**src/rtl/muldiv_sequencer.sv**
```systemverilog
// Iterative signed mult/madd/msub/div engine for the HI/LO path.
// Does one shift-add or restoring shift-subtract step per cycle, then one sign-fix cycle.
module muldiv_sequencer #(
    parameter int WIDTH = 32
) (
    input  logic             clk,
    input  logic             rst_n,
    input  logic             start,
    input  logic [1:0]       op,
    input  logic [WIDTH-1:0] rs_val,
    input  logic [WIDTH-1:0] rt_val,
    input  logic [WIDTH-1:0] hi_in,
    input  logic [WIDTH-1:0] lo_in,
    input  logic             flush,
    output logic             busy,
    output logic             done,
    output logic             div_zero,
    output logic [WIDTH-1:0] hi_res,
    output logic [WIDTH-1:0] lo_res
);
    localparam int CW = $clog2(WIDTH);
    localparam logic [1:0] OP_MULT = 2'b00;
    localparam logic [1:0] OP_MADD = 2'b01;
    localparam logic [1:0] OP_MSUB = 2'b10;
    localparam logic [1:0] OP_DIV  = 2'b11;

    typedef enum logic [1:0] {IDLE, CALC, FIX, DONE} state_t;

    state_t             state_q, state_d;
    logic [CW-1:0]      cnt_q, cnt_d;
    logic [1:0]         op_q, op_d;
    logic [WIDTH-1:0]   mag_q, mag_d;
    logic [2*WIDTH-1:0] acc_q, acc_d;
    logic [2*WIDTH-1:0] base_q, base_d;
    logic               neg_q, neg_d;
    logic               rsneg_q, rsneg_d;
    logic               dz_q, dz_d;
    logic [WIDTH-1:0]   hi_q, hi_d;
    logic [WIDTH-1:0]   lo_q, lo_d;

    logic [WIDTH-1:0]   rs_mag, rt_mag, quo_fix, rem_fix;
    logic [WIDTH:0]     add_sum, shifted, diff;
    logic [2*WIDTH-1:0] prod_fix, fix_val;

    always_ff @(posedge clk) begin
        if (!rst_n) begin
            state_q <= IDLE;
            cnt_q   <= '0;
            op_q    <= '0;
            mag_q   <= '0;
            acc_q   <= '0;
            base_q  <= '0;
            neg_q   <= 1'b0;
            rsneg_q <= 1'b0;
            dz_q    <= 1'b0;
            hi_q    <= '0;
            lo_q    <= '0;
        end else begin
            state_q <= state_d;
            cnt_q   <= cnt_d;
            op_q    <= op_d;
            mag_q   <= mag_d;
            acc_q   <= acc_d;
            base_q  <= base_d;
            neg_q   <= neg_d;
            rsneg_q <= rsneg_d;
            dz_q    <= dz_d;
            hi_q    <= hi_d;
            lo_q    <= lo_d;
        end
    end

    // mag_q holds |rs| as multiplicand or |rt| as divisor; acc_q is product or {rem, quo}.
    always_comb begin
        state_d = state_q;
        cnt_d   = cnt_q;
        op_d    = op_q;
        mag_d   = mag_q;
        acc_d   = acc_q;
        base_d  = base_q;
        neg_d   = neg_q;
        rsneg_d = rsneg_q;
        dz_d    = dz_q;
        hi_d    = hi_q;
        lo_d    = lo_q;

        rs_mag  = rs_val[WIDTH-1] ? -rs_val : rs_val;
        rt_mag  = rt_val[WIDTH-1] ? -rt_val : rt_val;
        add_sum = {1'b0, acc_q[2*WIDTH-1:WIDTH]} + {1'b0, (acc_q[0] ? mag_q : {WIDTH{1'b0}})};
        shifted = acc_q[2*WIDTH-1:WIDTH-1];
        diff    = shifted - {1'b0, mag_q};

        prod_fix = neg_q ? -acc_q : acc_q;
        quo_fix  = neg_q ? -acc_q[WIDTH-1:0] : acc_q[WIDTH-1:0];
        rem_fix  = rsneg_q ? -acc_q[2*WIDTH-1:WIDTH] : acc_q[2*WIDTH-1:WIDTH];
        case (op_q)
            OP_MADD: fix_val = base_q + prod_fix;
            OP_MSUB: fix_val = base_q - prod_fix;
            OP_DIV:  fix_val = {rem_fix, quo_fix};
            default: fix_val = prod_fix;
        endcase

        case (state_q)
            IDLE: begin
                if (start) begin
                    op_d    = op;
                    neg_d   = rs_val[WIDTH-1] ^ rt_val[WIDTH-1];
                    rsneg_d = rs_val[WIDTH-1];
                    base_d  = {hi_in, lo_in};
                    cnt_d   = '0;
                    if (op == OP_DIV) begin
                        mag_d = rt_mag;
                        acc_d = {{WIDTH{1'b0}}, rs_mag};
                    end else begin
                        mag_d = rs_mag;
                        acc_d = {{WIDTH{1'b0}}, rt_mag};
                    end
                    if (op == OP_DIV && rt_val == '0) begin
                        state_d = DONE;
                        dz_d    = 1'b1;
                        hi_d    = hi_in;
                        lo_d    = lo_in;
                    end else begin
                        state_d = CALC;
                        dz_d    = 1'b0;
                    end
                end
            end
            CALC: begin
                if (op_q == OP_DIV) begin
                    if (!diff[WIDTH])
                        acc_d = {diff[WIDTH-1:0], acc_q[WIDTH-2:0], 1'b1};
                    else
                        acc_d = {shifted[WIDTH-1:0], acc_q[WIDTH-2:0], 1'b0};
                end else begin
                    acc_d = {add_sum, acc_q[WIDTH-1:1]};
                end
                cnt_d = cnt_q + CW'(1);
                if (cnt_q == CW'(WIDTH - 1)) begin
                    state_d = FIX;
                    cnt_d   = '0;
                end
            end
            FIX: begin
                hi_d    = fix_val[2*WIDTH-1:WIDTH];
                lo_d    = fix_val[WIDTH-1:0];
                state_d = DONE;
            end
            default: state_d = IDLE;
        endcase

        // Flush abandons the operation without touching the visible results.
        if (flush) begin
            state_d = IDLE;
            cnt_d   = '0;
            dz_d    = dz_q;
            hi_d    = hi_q;
            lo_d    = lo_q;
        end
    end

    assign busy     = (state_q != IDLE);
    assign done     = (state_q == DONE);
    assign div_zero = (state_q == DONE) && dz_q;
    assign hi_res   = hi_q;
    assign lo_res   = lo_q;
endmodule

```
**config.mk**
```make
export PLATFORM = asap7
export DESIGN_NAME = muldiv_sequencer
export DESIGN_NICKNAME = d
export VERILOG_FILES = /design/src/rtl/muldiv_sequencer.sv
export SDC_FILE = /design/constraint.sdc
export NUM_CORES = 1
export LEC_CHECK = 0
export ABC_AREA = 1
export BUFFER_PORTS_ARGS = -buffer_cell BUFx2_ASAP7_75t_R
export CORE_UTILIZATION = 58
export CORNER = TC
export CTS_CLUSTER_SIZE = 30
export DETAILED_ROUTE_END_ITERATION = 10
export GPL_ROUTABILITY_DRIVEN = 0
export MAX_ROUTING_LAYER = M5
export PLACE_DENSITY = 0.79
export RECOVER_POWER = 50
export SKIP_CTS_REPAIR_TIMING = 1
export SLEW_MARGIN = 20
export SYNTH_ARGS = -nofsm -noshare
export SYNTH_HDL_FRONTEND = slang
export SYNTH_SLANG_ARGS = --single-unit
```
**constraint.sdc**
```tcl
# times in ps, capacitances in fF
create_clock -name clk -period 913 [get_ports clk]
set_input_delay 91.3 -clock clk [delete_from_list [all_inputs] [get_ports clk]]
set_output_delay 91.3 -clock clk [all_outputs]
set_load 0.5 [all_outputs]
```
**asap7_excerpts/config.mk**
```make
# From asap7/config.mk (excerpt)
# The design's config.mk overrides what is set with ?=.
export DONT_USE_CELLS          = *x1p*_ASAP7* *xp*_ASAP7*
export DONT_USE_CELLS          += SDF* ICG*
export IO_PLACER_H             ?= M4
export IO_PLACER_V             ?= M5
export MIN_ROUTING_LAYER       ?= M2
export MIN_CLK_ROUTING_LAYER   ?= M4
export MAX_ROUTING_LAYER       ?= M7
```
**asap7_excerpts/tech.lef**
```lef
# From asap7/lef/asap7_tech_1x_201209.lef (excerpt)
LAYER M1
  TYPE ROUTING ;
  DIRECTION VERTICAL ;
  PITCH 0.036 ;
  WIDTH 0.018 ;
END M1
LAYER M2
  TYPE ROUTING ;
  DIRECTION HORIZONTAL ;
  WIDTH 0.018 ;
  PITCH 0.045 0.036 ;
END M2
LAYER M3
  TYPE ROUTING ;
  DIRECTION VERTICAL ;
  PITCH 0.036 ;
  WIDTH 0.018 ;
END M3
LAYER M4
  TYPE ROUTING ;
  DIRECTION HORIZONTAL ;
  PITCH 0.048 ;
  WIDTH 0.024 ;
END M4
LAYER M5
  TYPE ROUTING ;
  DIRECTION VERTICAL ;
  PITCH 0.048 ;
  WIDTH 0.024 ;
END M5
LAYER M6
  TYPE ROUTING ;
  DIRECTION HORIZONTAL ;
  PITCH 0.064 ;
  WIDTH 0.032 ;
END M6
LAYER M7
  TYPE ROUTING ;
  DIRECTION VERTICAL ;
  PITCH 0.064 ;
  WIDTH 0.032 ;
  TYPE ROUTING ;
  DIRECTION VERTICAL ;
END M7
# From asap7/lef/asap7sc7p5t_28_R_1x_220121a.lef (excerpt)
SITE asap7sc7p5t
  CLASS CORE ;
  SIZE 0.054 BY 0.270 ;
END asap7sc7p5t
```
**asap7_excerpts/setRC.tcl**
```tcl
# From asap7/setRC.tcl (excerpt)
# Resistance in kohm and capacitance in fF, per um of wire. Final timing uses extracted values instead.
set_layer_rc -layer M2 -resistance 4.62311E-02 -capacitance 1.84542E-01
set_layer_rc -layer M3 -resistance 3.63251E-02 -capacitance 1.53955E-01
set_layer_rc -layer M4 -resistance 2.03083E-02 -capacitance 1.89434E-01
set_layer_rc -layer M5 -resistance 1.93005E-02 -capacitance 1.71593E-01
set_layer_rc -layer M6 -resistance 1.18619E-02 -capacitance 1.76146E-01
set_layer_rc -layer M7 -resistance 1.25311E-02 -capacitance 1.47030E-01
set_wire_rc -signal -resistance 3.23151E-02 -capacitance 1.73323E-01
set_wire_rc -clock -resistance 5.13971E-02 -capacitance 1.44549E-01
```
**asap7_excerpts/cells.lib**
```liberty
/* An excerpt, not the whole library; the values are those that the flow read. It holds, for a
   selection of cell families, the type with the most instances after synthesis (run 1). It also
   covers part of the worst setup path after layout (run 1). Some of that path's arcs have their
   delay table, with only the index points near the path's slews and loads. All files have the units
   and conditions of the first. Everything else is left out. */
/* asap7/lib/NLDM/asap7sc7p5t_AO_RVT_TT_nldm_211120.lib.gz */
library (asap7sc7p5t_AO_RVT_TT_nldm_211120) {
  delay_model : table_lookup;
  capacitive_load_unit (1,ff);
  leakage_power_unit : "1pW";
  time_unit : "1ps";
  voltage_unit : "1V";
  nom_temperature : 25;
  nom_voltage : 0.7;
  operating_conditions (PVT_0P7V_25C) {
    process : 1;
    temperature : 25;
    voltage : 0.7;
  }
  lu_table_template (delay_template_7x7_x1) {
    variable_1 : input_net_transition;
    variable_2 : total_output_net_capacitance;
  }
  cell (AOI21x1_ASAP7_75t_R) {
    area : 0.11664;
    leakage_power () {
      value : 126.959;
    }
    pin (Y) {
      direction : output;
      function : "(!A1 * !B) + (!A2 * !B)";
      timing () {
        related_pin : "A2";
        timing_sense : negative_unate;
        timing_type : combinational;
        cell_rise (delay_template_7x7_x1) {
          index_1 ("5, 10, 20, 40");
          index_2 ("0.36, 0.72, 1.44, 2.88, 5.76");
          values ( \
            "8.81627, 10.2534, 13.0825, 18.6841, 29.846", \
            "10.205, 11.6247, 14.4887, 20.0967, 31.2791", \
            "12.4691, 14.1163, 17.1697, 22.8172, 33.9947", \
            "15.6743, 17.6764, 21.3561, 27.8388, 39.3208" \
          );
        }
      }
    }
    pin (A1) {
      direction : input;
      capacitance : 1.11252;
    }
    pin (A2) {
      direction : input;
      capacitance : 0.963289;
    }
    pin (B) {
      direction : input;
      capacitance : 1.13437;
    }
  }
}
/* asap7/lib/NLDM/asap7sc7p5t_INVBUF_RVT_TT_nldm_220122.lib.gz */
library (asap7sc7p5t_INVBUF_RVT_TT_nldm_211120) {
  lu_table_template (delay_template_7x7_x1) {
    variable_1 : input_net_transition;
    variable_2 : total_output_net_capacitance;
  }
  cell (INVx1_ASAP7_75t_R) {
    area : 0.04374;
    leakage_power () {
      value : 51.1588;
    }
    pin (Y) {
      direction : output;
      function : "!A";
      timing () {
        related_pin : "A";
        timing_sense : negative_unate;
        timing_type : combinational;
        cell_rise (delay_template_7x7_x1) {
          index_1 ("20, 40, 80");
          index_2 ("0.72, 1.44, 2.88, 5.76");
          values ( \
            "11.5932, 15.2686, 21.1646, 32.4575", \
            "15.6899, 20.6986, 28.2361, 39.9619", \
            "21.0838, 28.1233, 38.7407, 54.3196" \
          );
        }
      }
    }
    pin (A) {
      direction : input;
      capacitance : 0.619928;
    }
  }
}
/* asap7/lib/NLDM/asap7sc7p5t_OA_RVT_TT_nldm_211120.lib.gz */
library (asap7sc7p5t_OA_RVT_TT_nldm_211120) {
  lu_table_template (delay_template_7x7_x1) {
    variable_1 : input_net_transition;
    variable_2 : total_output_net_capacitance;
  }
  cell (OAI21x1_ASAP7_75t_R) {
    area : 0.11664;
    leakage_power () {
      value : 140.085;
    }
    pin (Y) {
      direction : output;
      function : "(!A1 * !A2) + (!B)";
      timing () {
        related_pin : "A2";
        timing_sense : negative_unate;
        timing_type : combinational;
        cell_fall (delay_template_7x7_x1) {
          index_1 ("40, 80, 160");
          index_2 ("0.72, 1.44");
          values ( \
            "14.0621, 16.9359", \
            "17.9028, 21.7487", \
            "22.6691, 27.8013" \
          );
        }
      }
    }
    pin (A1) {
      direction : input;
      capacitance : 1.1124;
    }
    pin (A2) {
      direction : input;
      capacitance : 0.952497;
    }
    pin (B) {
      direction : input;
      capacitance : 1.25069;
    }
  }
}
/* asap7/lib/NLDM/asap7sc7p5t_SIMPLE_RVT_TT_nldm_211120.lib.gz */
library (asap7sc7p5t_SIMPLE_RVT_TT_nldm_211120) {
  lu_table_template (delay_template_7x7_x1) {
    variable_1 : input_net_transition;
    variable_2 : total_output_net_capacitance;
  }
  cell (NAND2x1_ASAP7_75t_R) {
    area : 0.08748;
    leakage_power () {
      value : 91.2355;
    }
    pin (Y) {
      direction : output;
      function : "(!A) + (!B)";
    }
    pin (A) {
      direction : input;
      capacitance : 0.990183;
    }
    pin (B) {
      direction : input;
      capacitance : 0.990331;
    }
  }
  cell (NAND3x1_ASAP7_75t_R) {
    area : 0.16038;
    pin (Y) {
      direction : output;
      function : "(!A) + (!B) + (!C)";
      timing () {
        related_pin : "A";
        timing_sense : negative_unate;
        timing_type : combinational;
        cell_fall (delay_template_7x7_x1) {
          index_1 ("10, 20, 40");
          index_2 ("0.72, 1.44");
          values ( \
            "8.51117, 10.5822", \
            "10.548, 13.2876", \
            "13.0771, 16.8545" \
          );
        }
      }
    }
    pin (A) {
      direction : input;
      capacitance : 1.29358;
    }
    pin (B) {
      direction : input;
      capacitance : 1.26033;
    }
    pin (C) {
      direction : input;
      capacitance : 1.208;
    }
  }
  cell (NOR2x1_ASAP7_75t_R) {
    area : 0.08748;
    leakage_power () {
      value : 82.0628;
    }
    pin (Y) {
      direction : output;
      function : "(!A * !B)";
    }
    pin (A) {
      direction : input;
      capacitance : 1.00136;
    }
    pin (B) {
      direction : input;
      capacitance : 1.01718;
    }
  }
  cell (NOR2x2_ASAP7_75t_R) {
    area : 0.1458;
    pin (Y) {
      direction : output;
      function : "(!A * !B)";
      timing () {
        related_pin : "B";
        timing_sense : negative_unate;
        timing_type : combinational;
        cell_fall (delay_template_7x7_x1) {
          index_1 ("20, 40, 80");
          index_2 ("1.44, 2.88, 5.76, 11.52");
          values ( \
            "11.8038, 14.945, 20.0166, 29.4381", \
            "15.4181, 19.7415, 26.3428, 36.6075", \
            "20.3562, 26.1443, 35.2838, 48.8873" \
          );
        }
      }
    }
    pin (A) {
      direction : input;
      capacitance : 1.93079;
    }
    pin (B) {
      direction : input;
      capacitance : 2.05083;
    }
  }
}
```
# Cells and area after synthesis (run 1), for the excerpt's cell types
[synth_cell_usage]
columns = ["lib_cell", "n", "area_um2"]
rows = [
  ["INVx1", 681, 29.787],
  ["NAND2x1", 652, 57.037],
  ["NOR2x1", 624, 54.588],
  ["AOI21x1", 555, 64.735],
  ["OAI21x1", 485, 56.570],
  ["NAND3x1", 76, 12.189],
  ["NOR2x2", 24, 3.499],
  ["types not in the excerpt (38)", 1973, 248.851],
  ["all cells", 5070, 527.257],
]

# Cell delays on the worst setup path of the routed design (run 1)
# Loads are pin plus wire capacitance. Wire resistance can move a delay away from a plain table lookup.
[layout_path_start]
path_type = "flip-flop to flip-flop"
launch_clock_arrival_ps = 94.5
[layout_arcs]
columns = ["lib_cell", "arc", "edges", "input_wire_delay_ps", "input_slew_ps", "load_cap_fF", "cell_delay_ps"]
rows = [
  ["DFFHQNx1", "CLK->QN", "rise->fall", 0.0, 15.9, 11.45, 94.4],
  ["NAND2x1", "B->Y", "fall->rise", 2.5, 93.9, 6.14, 60.9],
  ["NOR2x1", "A->Y", "rise->fall", 0.8, 75.5, 4.77, 44.7],
  ["INVx1", "A->Y", "fall->rise", 0.6, 52.6, 3.11, 32.5],
  ["NOR2x1", "A->Y", "rise->fall", 0.2, 39.4, 6.00, 37.9],
  ["NAND3x1", "C->Y", "fall->rise", 0.3, 51.2, 2.95, 40.1],
  ["NAND2x1", "B->Y", "rise->fall", 0.3, 44.9, 1.98, 19.9],
  ["XOR2x2", "A->Y", "fall->rise", 0.1, 35.3, 2.79, 44.5],
  ["NAND2x1", "B->Y", "rise->fall", 0.2, 19.9, 2.48, 16.3],
  ["AOI21x1", "A1->Y", "fall->rise", 0.2, 22.4, 4.42, 28.8],
  ["NOR2x2", "A->Y", "rise->fall", 0.3, 49.8, 5.95, 30.4],
  ["NAND2x1", "B->Y", "fall->rise", 0.7, 33.9, 5.13, 36.8],
  ["NOR2x2", "B->Y", "rise->fall", 0.3, 55.5, 5.41, 28.6],
  ["NAND2x2", "B->Y", "fall->rise", 0.5, 33.6, 4.92, 25.5],
  ["NOR2x1", "A->Y", "rise->fall", 0.5, 31.5, 3.57, 27.3],
  ["INVx1", "A->Y", "fall->rise", 0.2, 33.3, 1.04, 16.3],
  ["NOR2x1", "A->Y", "rise->fall", 0.1, 18.2, 1.44, 15.8],
  ["NOR2x1", "B->Y", "fall->rise", 0.1, 16.7, 1.51, 15.0],
  ["NAND3x1", "A->Y", "rise->fall", 0.2, 19.1, 1.06, 11.6],
  ["AOI21x1", "A2->Y", "fall->rise", 0.1, 15.8, 3.33, 22.9],
  ["OAI21x1", "A2->Y", "rise->fall", 1.5, 66.7, 1.04, 18.2],
  ["AOI21x1", "A2->Y", "fall->rise", 0.0, 19.8, 0.66, 13.8],
]
[layout_path_end]
t_arrival_ps = 786.4
required_ps = 988.7
path_slack_ps = 202.2

==> results of run 1 <==
[through the flow]
stage | cell area [µm²] | std cells | setup slack, ps
CTS | 542 | 5367 | 207
finish | 544 | 5373 | 202
global route | 544 | 5373 | 181
global placement | 535 | 5338 | 220
detailed placement | 535 | 5338 | 209
floorplan | 527 | 5070 | 281
[flip-flops by register name, summed over array words and instances (netlist names)]
| name | count |
|---|---|
| neg_q | 1 |
| cnt_q | 5 |
| rsneg_q | 1 |
| state_q | 2 |
| acc_q | 64 |
| dz_q | 1 |
| lo_res | 32 |
| base_q | 64 |
| mag_q | 32 |
| hi_res | 32 |
| op_q | 2 |
[per-layer routing]
| layer | share of wire, % | track usage [%] | up-vias |
|---|---|---|---|
| M1 | - | - | 16600 |
| M2 | 34 | 38.7 | 23600 |
| M3 | 47 | 32.8 | 3427 |
| M4 | 15 | 5.29 | 381 |
| M5 | 3.5 | 3.59 | 0 |
| M6 | 0 | - | 0 |
| M7 | 0 | - | - |
[report_power, final]
group	total, mW	switching (mW)	internal (mW)	leakage (nW)
combinational	0.815	0.520	0.295	414
clock	0.274	0.130	0.144	10.2
sequential	0.364	0.0305	0.333	52.8
[placed cells by master (no fill, tap or decap), types with 14 or more instances in the layout]
master                instances
XNOR2x2_ASAP7_75t_R          59
NOR3x1_ASAP7_75t_R           28
INVx1_ASAP7_75t_R           673
NAND3x1_ASAP7_75t_R          76
AOI221x1_ASAP7_75t_R         14
OA211x2_ASAP7_75t_R          19
NAND2x2_ASAP7_75t_R          30
OAI21x1_ASAP7_75t_R         485
BUFx3_ASAP7_75t_R            19
INVx2_ASAP7_75t_R            21
OA21x2_ASAP7_75t_R          361
NAND2x1_ASAP7_75t_R         652
NOR2x1_ASAP7_75t_R          624
BUFx2_ASAP7_75t_R           203
AOI21x1_ASAP7_75t_R         555
OR3x1_ASAP7_75t_R            69
DFFHQNx1_ASAP7_75t_R        235
AO221x1_ASAP7_75t_R          21
AND3x1_ASAP7_75t_R           99
AO21x1_ASAP7_75t_R          386
NOR2x2_ASAP7_75t_R           24
AND2x2_ASAP7_75t_R          176
BUFx16f_ASAP7_75t_R          18
XOR2x2_ASAP7_75t_R          162
[cells by family (layout without fill, tap and decap cells)]
logic type               count (synthesis)  after routing
flip-flops                             236            236
AO/OA/AOI/OAI                         1861           1861
XOR/XNOR                               221            221
buffers and inverters                  935            960
adder cells (fa/ha/maj)                 10             10
AND/OR/NAND/NOR                       1807           1807
[worst max-delay path, stage by stage, from the launching register on]
cell and delay, ps:
DFFHQNx1_ASAP7_75t_R 94, NAND2x1_ASAP7_75t_R 61, NOR2x1_ASAP7_75t_R 45, INVx1_ASAP7_75t_R 33, NOR2x1_ASAP7_75t_R 38, NAND3x1_ASAP7_75t_R 40, NAND2x1_ASAP7_75t_R 20, XOR2x2_ASAP7_75t_R 44
NAND2x1_ASAP7_75t_R 16, AOI21x1_ASAP7_75t_R 29, NOR2x2_ASAP7_75t_R 30, NAND2x1_ASAP7_75t_R 37, NOR2x2_ASAP7_75t_R 29, NAND2x2_ASAP7_75t_R 26, NOR2x1_ASAP7_75t_R 27, INVx1_ASAP7_75t_R 16
NOR2x1_ASAP7_75t_R 16, NOR2x1_ASAP7_75t_R 15, NAND3x1_ASAP7_75t_R 12, AOI21x1_ASAP7_75t_R 23, OAI21x1_ASAP7_75t_R 18, AOI21x1_ASAP7_75t_R 14
[area by class of cell]
| class | instances | area, µm² |
|---|---|---|
| Timing Repair Buffer | 231 | 19.1 |
| Sequential cell | 236 | 68.8 |
| Tap cell | 278 | 8.11 |
| Inverter | 700 | 31.2 |
| Clock buffer | 24 | 6.20 |
| Fill cell | 5038 | 358 |
| Clock inverter | 5 | 0.510 |
| Multi-Input combinational cell | 3899 | 410 |
[worst min path at each step]
stage	slack [ps]	to	depth (start not counted)	startpoint
after floorplan	64	lo_res[1]	2	lo_res[1]
after global placement	66	lo_res[25]	2	lo_res[25]
after detailed placement	66	hi_res[7]	2	hi_res[7]
after CTS	15	base_q[5]	2	lo_in[5]
after global routing	18	base_q[61]	2	hi_in[29]
final	20	base_q[53]	2	hi_in[21]
==> results by stage, run 1 <==
Worst setup path:
- The endpoint identified for the worst register-to-register timing path is hi_res[21].
- The setup check on the worst reg-to-reg path leaves a slack of 202 ps.
- The number of cells on the worst reg-to-reg path is 21.
- The data arrival at the endpoint of the critical path is 786 ps.
- The required time at the endpoint of the critical path is 989 ps.
- Of all nets on the critical path, the largest fanout is 8.
- The startpoint type of the worst setup path is a flip-flop.
- The most critical setup path has its endpoint at hi_res[21].
- The kind of end point of the critical path is a flip-flop.
- The startpoint identified for the worst register-to-register timing path is acc_q[33].
- The critical path in this run is classified as reg2reg.
- In this run the worst setup path begins at acc_q[33].

Clocking:
- The maximum root-to-sink buffer count is 3.
- The root buffer cell is BUFx8_ASAP7_75t_R.
- The level count of the clock H-tree is 1.
- The number of clock buffers added by TritonCTS is 17.
- The later-pin clock latency in the skew report is 96 ps.
- The clock net in this run drives a total of 236 sinks.
- TritonCTS built the clock tree.
- The CTS clock-pin slew for the worst setup and hold paths is 18 ps.

Routing:
- After detailed routing, the M3 layer carries 6.87 mm of wire.
- The number of remaining DRC errors is 0.
- The routed layout has 44,000 vias.
- In this run the remaining antenna-violating nets after routing total 0.
- The routed wire length per instance is 2.72 µm.
- In the detailed route, the total length drawn on M4 is 2.25 mm.
- In the final routing, the length of wire on M2 measures 4.99 mm.
- The detailed router finished its first iteration with 724 violations.
- The number of vias per cell after detailed routing is 8.18.
- The final wirelength is 14.6 mm.
- The first detailed-routing pass took 6 iterations.

Synthesis:
- For this run, the number of Yosys warnings is 1.
- Summing the areas of all and, or, nand and nor instances in the mapped netlist gives 32.2% of the synthesized area.
- In this run the cell area of the synthesized design comes to 527 µm².
- The post-synthesis net count is 5,209.
- After synthesis, the cell types taking the most area are DFFHQNx1_ASAP7_75t_R 13%, AOI21x1_ASAP7_75t_R 12%, NAND2x1_ASAP7_75t_R 11%.
- The post-synthesis xor/xnor area fraction is 6.72%.
- The share of synthesized cell area in full adder, half adder and majority cells is 0.318%.
- After synthesis, the largest family of logic cells by area is compound AO/OA/AOI/OAI gates.
- The fraction of synthesis flops using an asynchronous set or reset pin is 0%.
- Dividing the synthesized area by the synthesized cell count gives 0.104 µm².
- Of all cell types, the one taking the most synthesized area is DFFHQNx1_ASAP7_75t_R.
- The flip-flop cell with the highest count after synthesis is DFFHQNx1_ASAP7_75t_R.
- Synthesis produced a netlist whose cell count is 5,070.
- The top cell type by area accounts for 13.1% of the synthesized area.
- The most frequent cell after synthesis is INVx1_ASAP7_75t_R.
- The number of register bits inferred by synthesis is 236.
- The synthesized netlist devotes 38.5% of its cell area to compound gates.
- By count the netlist is led by 681 x INVx1_ASAP7_75t_R, 652 x NAND2x1_ASAP7_75t_R, 624 x NOR2x1_ASAP7_75t_R, 555 x AOI21x1_ASAP7_75t_R, 485 x OAI21x1_ASAP7_75t_R.
- For this run, the register share of the synthesized area comes to 13.1%.
- The number of distinct library cells after synthesis is 45.

Timing:
- The maximum operating frequency is 1.41 GHz.
- Across all hold checks on the routed design, the worst slack comes to 19.6 ps.
- Setup repair after global routing left no endpoint under its margin.
- The number of hold violations in the final report came to 0.
- The worst path uses 77.9% of the clock period.
- The remaining max-slew budget at the tightest pin is -28.8%.
- At the pin with the least slew margin, the transition time is 412 ps.
- The final count of pins violating max slew is 169.
- The accumulated negative setup slack is 0 ps.
- After layout, the minimum clock period comes to 711 ps.
- The final setup skew is 9.52 ps.
- The final number of setup-violating endpoints is 0.

Placement:
- Detailed placement ended at an HPWL of 12.0 mm.
- The number of buffers added on ports is 200.

Die:
- From left edge to right edge, the die measures 32.2 µm.
- The core region is 901 µm².
- The number of core rows is 111.
- 201 I/O pins were placed.
- Once the floorplan was initialized, standard cells occupied 58.5% of the core.
- The die area is 1030 µm².
- The die is 32.2 µm tall.

Hold path:
- In this run the worst hold path is classified as in2reg.

GRT:
- For this run the aggregate overflow at the end of global routing stands at 0.
- The via count of the first global-routing pass came to 38,200.
- The first-pass GRT wire length is 21.5 mm.
- Entering global routing, the biggest net connects 93 pins.
- The total global-route track usage is 21.5%.

Run status:
- The final reports fail on max-slew violations.
- The run finished, with violations left.

Final layout:
- The area growth from synthesis to layout is 3.14%.
- At the end of the flow, the number of nets in the layout was 5,224.
- The final core utilization is 60.3%.
- In the final layout, the share of cells above drive strength 1 is 22.5%.
- The number of diodes added for antenna fixing is 0.

Power:
- After layout, the design draws a total of 1.45 mW.
- For this design the ratio of total power to cell area is 2670 nW/µm².
- Across the VDD grid, the largest voltage drop is 1.54 mV.
- The analysis attributes to cell leakage a power of 477 nW.

Flow run:
- The tool flagged a number of max-cap violations equal to 0.
Note: power is estimated with default switching activity, not from simulation.
==> run 2: changes to the inputs <==
CORE_UTILIZATION = 57   (was 58)
PLACE_DENSITY = 0.81   (was 0.79)
clock period = 640 ps   (was 913 ps; I/O delays follow)
==> run 2 against run 1 <==
Against the previous run:
- wire length grew 2.4%
- clock skew grew 2.0 ps
- combinational power grew 52%
- the run still ends with max-slew violations unresolved
- maximum frequency grew 12%
- register-to-register slack lost 200 ps
- clock power grew 41%
- largest cell class unchanged
- count of clock-buffer cells in the layout shrank 2
- non-clock buffer count grew 228
- largest power group unchanged
- critical path depth grew 1
==> results by stage, run 2 (synthesis results as in run 1) <==
Worst setup path:
- The startpoint of the lowest-slack register-to-register path is acc_q[3].
- The signal on the critical path passes through NAND2x1, NOR2x2, NAND2x2, NOR2x2, NAND2x2, INVx5, AOI21x1, XOR2x2, NAND2x1, NAND3x1, NAND2x2, INVx3, NAND2x1, NOR2x1, NAND2x1, NOR2x1, NAND2x1, NOR2x1, OAI21x1, AOI21x1, OAI21x1, AOI21x1.
- Of all nets on the critical path, the largest fanout is 8.
- The critical path is of the reg2reg type.
- Among the stages of the critical path, the cell type that occurs most often is NAND2x1_ASAP7_75t_R.
- The endpoint of the most critical register-to-register path is hi_res[31].
- The cell with the largest stage delay on the worst path is DFFHQNx1_ASAP7_75t_R.
- The worst register-to-register path has a setup slack of 5 ps.
- The launching instance or port of the critical path is acc_q[3].
- The critical path ends at hi_res[31].
- The kind of cell adding the most delay to the critical path is simple AND/OR/NAND/NOR gates.
- The worst setup path is launched from a flip-flop.
- In this design, the stage delay of the slowest critical-path cell is 71 ps.
- The required time at the endpoint of the critical path is 720 ps.
- The worst setup path is captured at a flip-flop.
- The number of buffers and inverters on the critical path is 2.
- For the worst flop-to-flop path, the logic depth is 22.
- At the worst endpoint, the arrival time is 715 ps.
- Counting buffers and inverters, the worst setup path is 22 cells deep.

Placement:
- The placement-stage cell area is 545 µm².
- The number of buffers added on ports is 200.
- OpenSTA, run right after detailed placement, puts the worst setup slack at -5.44 ps.
- The placed wire-length estimate is 12.3 mm.

Routing:
- The number of remaining DRC errors is 0.
- After detailed routing, the total wire length is 15.0 mm.
- Before antenna repair, the detailed router went through 4 iterations.
- For this block, the via count after detailed routing is 45,000.
- Dividing the detail-routed wire length by the instance count gives 2.67 µm.
- The M4 wirelength from detailed routing is 2.49 mm.
- The number of DRC markers in iteration 0 is 834.
- The remaining antenna violation count is 0.
- The number of vias per cell after detailed routing is 8.04.
- The M2 routed wirelength after detailed routing is 4.86 mm.
- Detailed routing placed a total of 7.03 mm of wire on M3.

Final layout:
- With fillers left out, the area of the finished cells amounts to 566 µm².
- The share of cells above drive strength 1 is 27.2%.
- The area added between synthesis and finish is 7.39%.
- The largest registers in the layout are acc_q: 64 flops, base_q: 64 flops.
- 0 antenna diodes ended up in the layout.
- The most frequent standard cell in the layout excluding fill and tap cells is INVx1_ASAP7_75t_R.
- The number of nets in the layout is 5,452.
- The number of fillers in the final layout is 4,818.
- In the layout the commonest cells are 657 x INVx1_ASAP7_75t_R, 620 x NAND2x1_ASAP7_75t_R, 606 x NOR2x1_ASAP7_75t_R, 555 x AOI21x1_ASAP7_75t_R, 485 x OAI21x1_ASAP7_75t_R.
- The final core utilization is 61.7%.

Timing:
- The number of hold violations in the final report is 0.
- The final count of pins violating max slew came to 112.
- The remaining max-slew budget at the tightest pin is -39.1%.
- On the final layout, the worst clock skew is 11.6 ps.
- The final number of setup-violating endpoints is 0.
- At the pin with the least slew margin, the transition time is 445 ps.
- Setup repair after global routing could not meet its margin everywhere.
- The clock period minus final worst setup slack is 635 ps.
- Across all setup checks in the final design, the least slack found is 4.92 ps.
- Timing would allow up to 1.57 GHz.
- The accumulated negative setup slack is 0 ps.
- Of the available clock period, the critical path in the final layout requires 99.2%.

Power:
- The power per standard cell area is 3780 nW/µm².
- The completed layout was analyzed and its total power is 2.14 mW.
- The static leakage power is 512 nW.
- IR analysis of the VDD net gives a maximum drop of 2.23 mV.

Clocking:
- The maximum root-to-sink buffer count is 3.
- The CTS clock-pin slew for the worst setup and hold paths is 20 ps.
- TritonCTS created 17 clock buffers.
- The number of sinks handled by clock tree synthesis is 236.
- Clock tree synthesis selected as its root buffer the cell BUFx8_ASAP7_75t_R.
- Clock latency on the worst-skew pair, taken at its later pin, is 96 ps.
- The level count of the clock H-tree is 1.
- TritonCTS built the clock tree.

GRT:
- The largest net degree at the start of global routing is 113.
- The first global-routing pass estimated 21.8 mm of wire.
- The M4 track utilization from global routing is 5.26%.
- In the global route stage, M3 resource usage came out at 32.9%.
- The via count of the first global-routing pass was 38,900.
- For this run, the total global-route usage over all layers was measured as 21.6%.
- The most used routing layer in global routing is M2.
- Global routing used 38.8% of the available M2 tracks.
- Global routing finished with a remaining overflow of 0.

Die:
- From bottom edge to top edge, the die measures 32.4 µm.
- The die area is 1050 µm².
- 201 I/O pins were placed.
- The number of core rows is 112.
- The effective utilization at floorplan is 57.5%.
- The floorplan step defined a core boundary enclosing 918 µm².
- The overall die width is 32.4 µm.

Run status:
- The final reports fail on max-slew violations.
- The flow ran to the end, but the final reports show violations.

Flow run:
- The reported max-cap violation count is 0.

Hold path:
- The classification of the worst-slack hold path is in2reg.
## run 2: cell types whose count changed in the layout (fill, tap and decap cells not counted), moves of 3 or more
cell and change:
NAND3x1_ASAP7_75t_R -3, NAND3x2_ASAP7_75t_R +3, INVx1_ASAP7_75t_R -16, BUFx3_ASAP7_75t_R +163
NAND2x1_ASAP7_75t_R -32, BUFx2_ASAP7_75t_R +56, INVx2_ASAP7_75t_R +16, NOR2x1_ASAP7_75t_R -18
BUFx6f_ASAP7_75t_R +13, BUFx16f_ASAP7_75t_R -4, NAND2x2_ASAP7_75t_R +32, NOR2x2_ASAP7_75t_R +18
## run 2: worst min-delay path by stage
stage / start / endpoint / slack [ps] / cells past startpoint
finish: hi_in[29] / base_q[61] / 2 / 2
global route: hi_in[4] / base_q[36] / 0.03 / 2
CTS: lo_in[8] / base_q[8] / -9 / 2
detailed placement: lo_res[19] / lo_res[19] / 66 / 2
global placement: lo_res[25] / lo_res[25] / 66 / 2
floorplan: lo_res[1] / lo_res[1] / 64 / 2
## run 2: through the flow
stage / hold WS [ps] / cells
floorplan: 64.4 / 5070
global placement: 66.0 / 5448
detailed placement: 66.2 / 5448
CTS: -8.73 / 5476
global route: 0.0316 / 5603
finish: 1.93 / 5603
## run 2: area by class of cell
type	instances	area (µm²)	share of cell area, %
multi-input cells	3899	414	73.0
clock inverters	6	0.758	0.134
well taps	281	8.19	1.45
inverters	700	31.4	5.54
flip-flops and latches	236	68.9	12.2
repair buffers	459	37.4	6.60
clock buffers	22	6.01	1.06
## run 2: worst register-to-register path: stages (launching register included)
cell and delay [ps]:
DFFHQNx1_ASAP7_75t_R 71, NAND2x1_ASAP7_75t_R 36, NOR2x2_ASAP7_75t_R 29, NAND2x2_ASAP7_75t_R 34
NOR2x2_ASAP7_75t_R 42, NAND2x2_ASAP7_75t_R 45, INVx5_ASAP7_75t_R 20, AOI21x1_ASAP7_75t_R 23
XOR2x2_ASAP7_75t_R 37, NAND2x1_ASAP7_75t_R 19, NAND3x1_ASAP7_75t_R 21, NAND2x2_ASAP7_75t_R 32
INVx3_ASAP7_75t_R 17, NAND2x1_ASAP7_75t_R 26, NOR2x1_ASAP7_75t_R 29, NAND2x1_ASAP7_75t_R 21
NOR2x1_ASAP7_75t_R 22, NAND2x1_ASAP7_75t_R 18, NOR2x1_ASAP7_75t_R 16, OAI21x1_ASAP7_75t_R 16
AOI21x1_ASAP7_75t_R 14, OAI21x1_ASAP7_75t_R 21, AOI21x1_ASAP7_75t_R 12
## run 2: where the power goes
group          total, mW  switching (mW)  internal, mW
logic               1.24           0.779         0.465
registers          0.511          0.0356         0.475
clock network      0.385           0.183         0.201
## run 2: per-layer routing
metal / share of wire, % / vias to the layer above
M1: - / 17000
M3: 47 / 3663
M6: 0 / 0
M2: 32 / 23900
M7: 0 / -
M5: 4.0 / 0
M4: 17 / 401
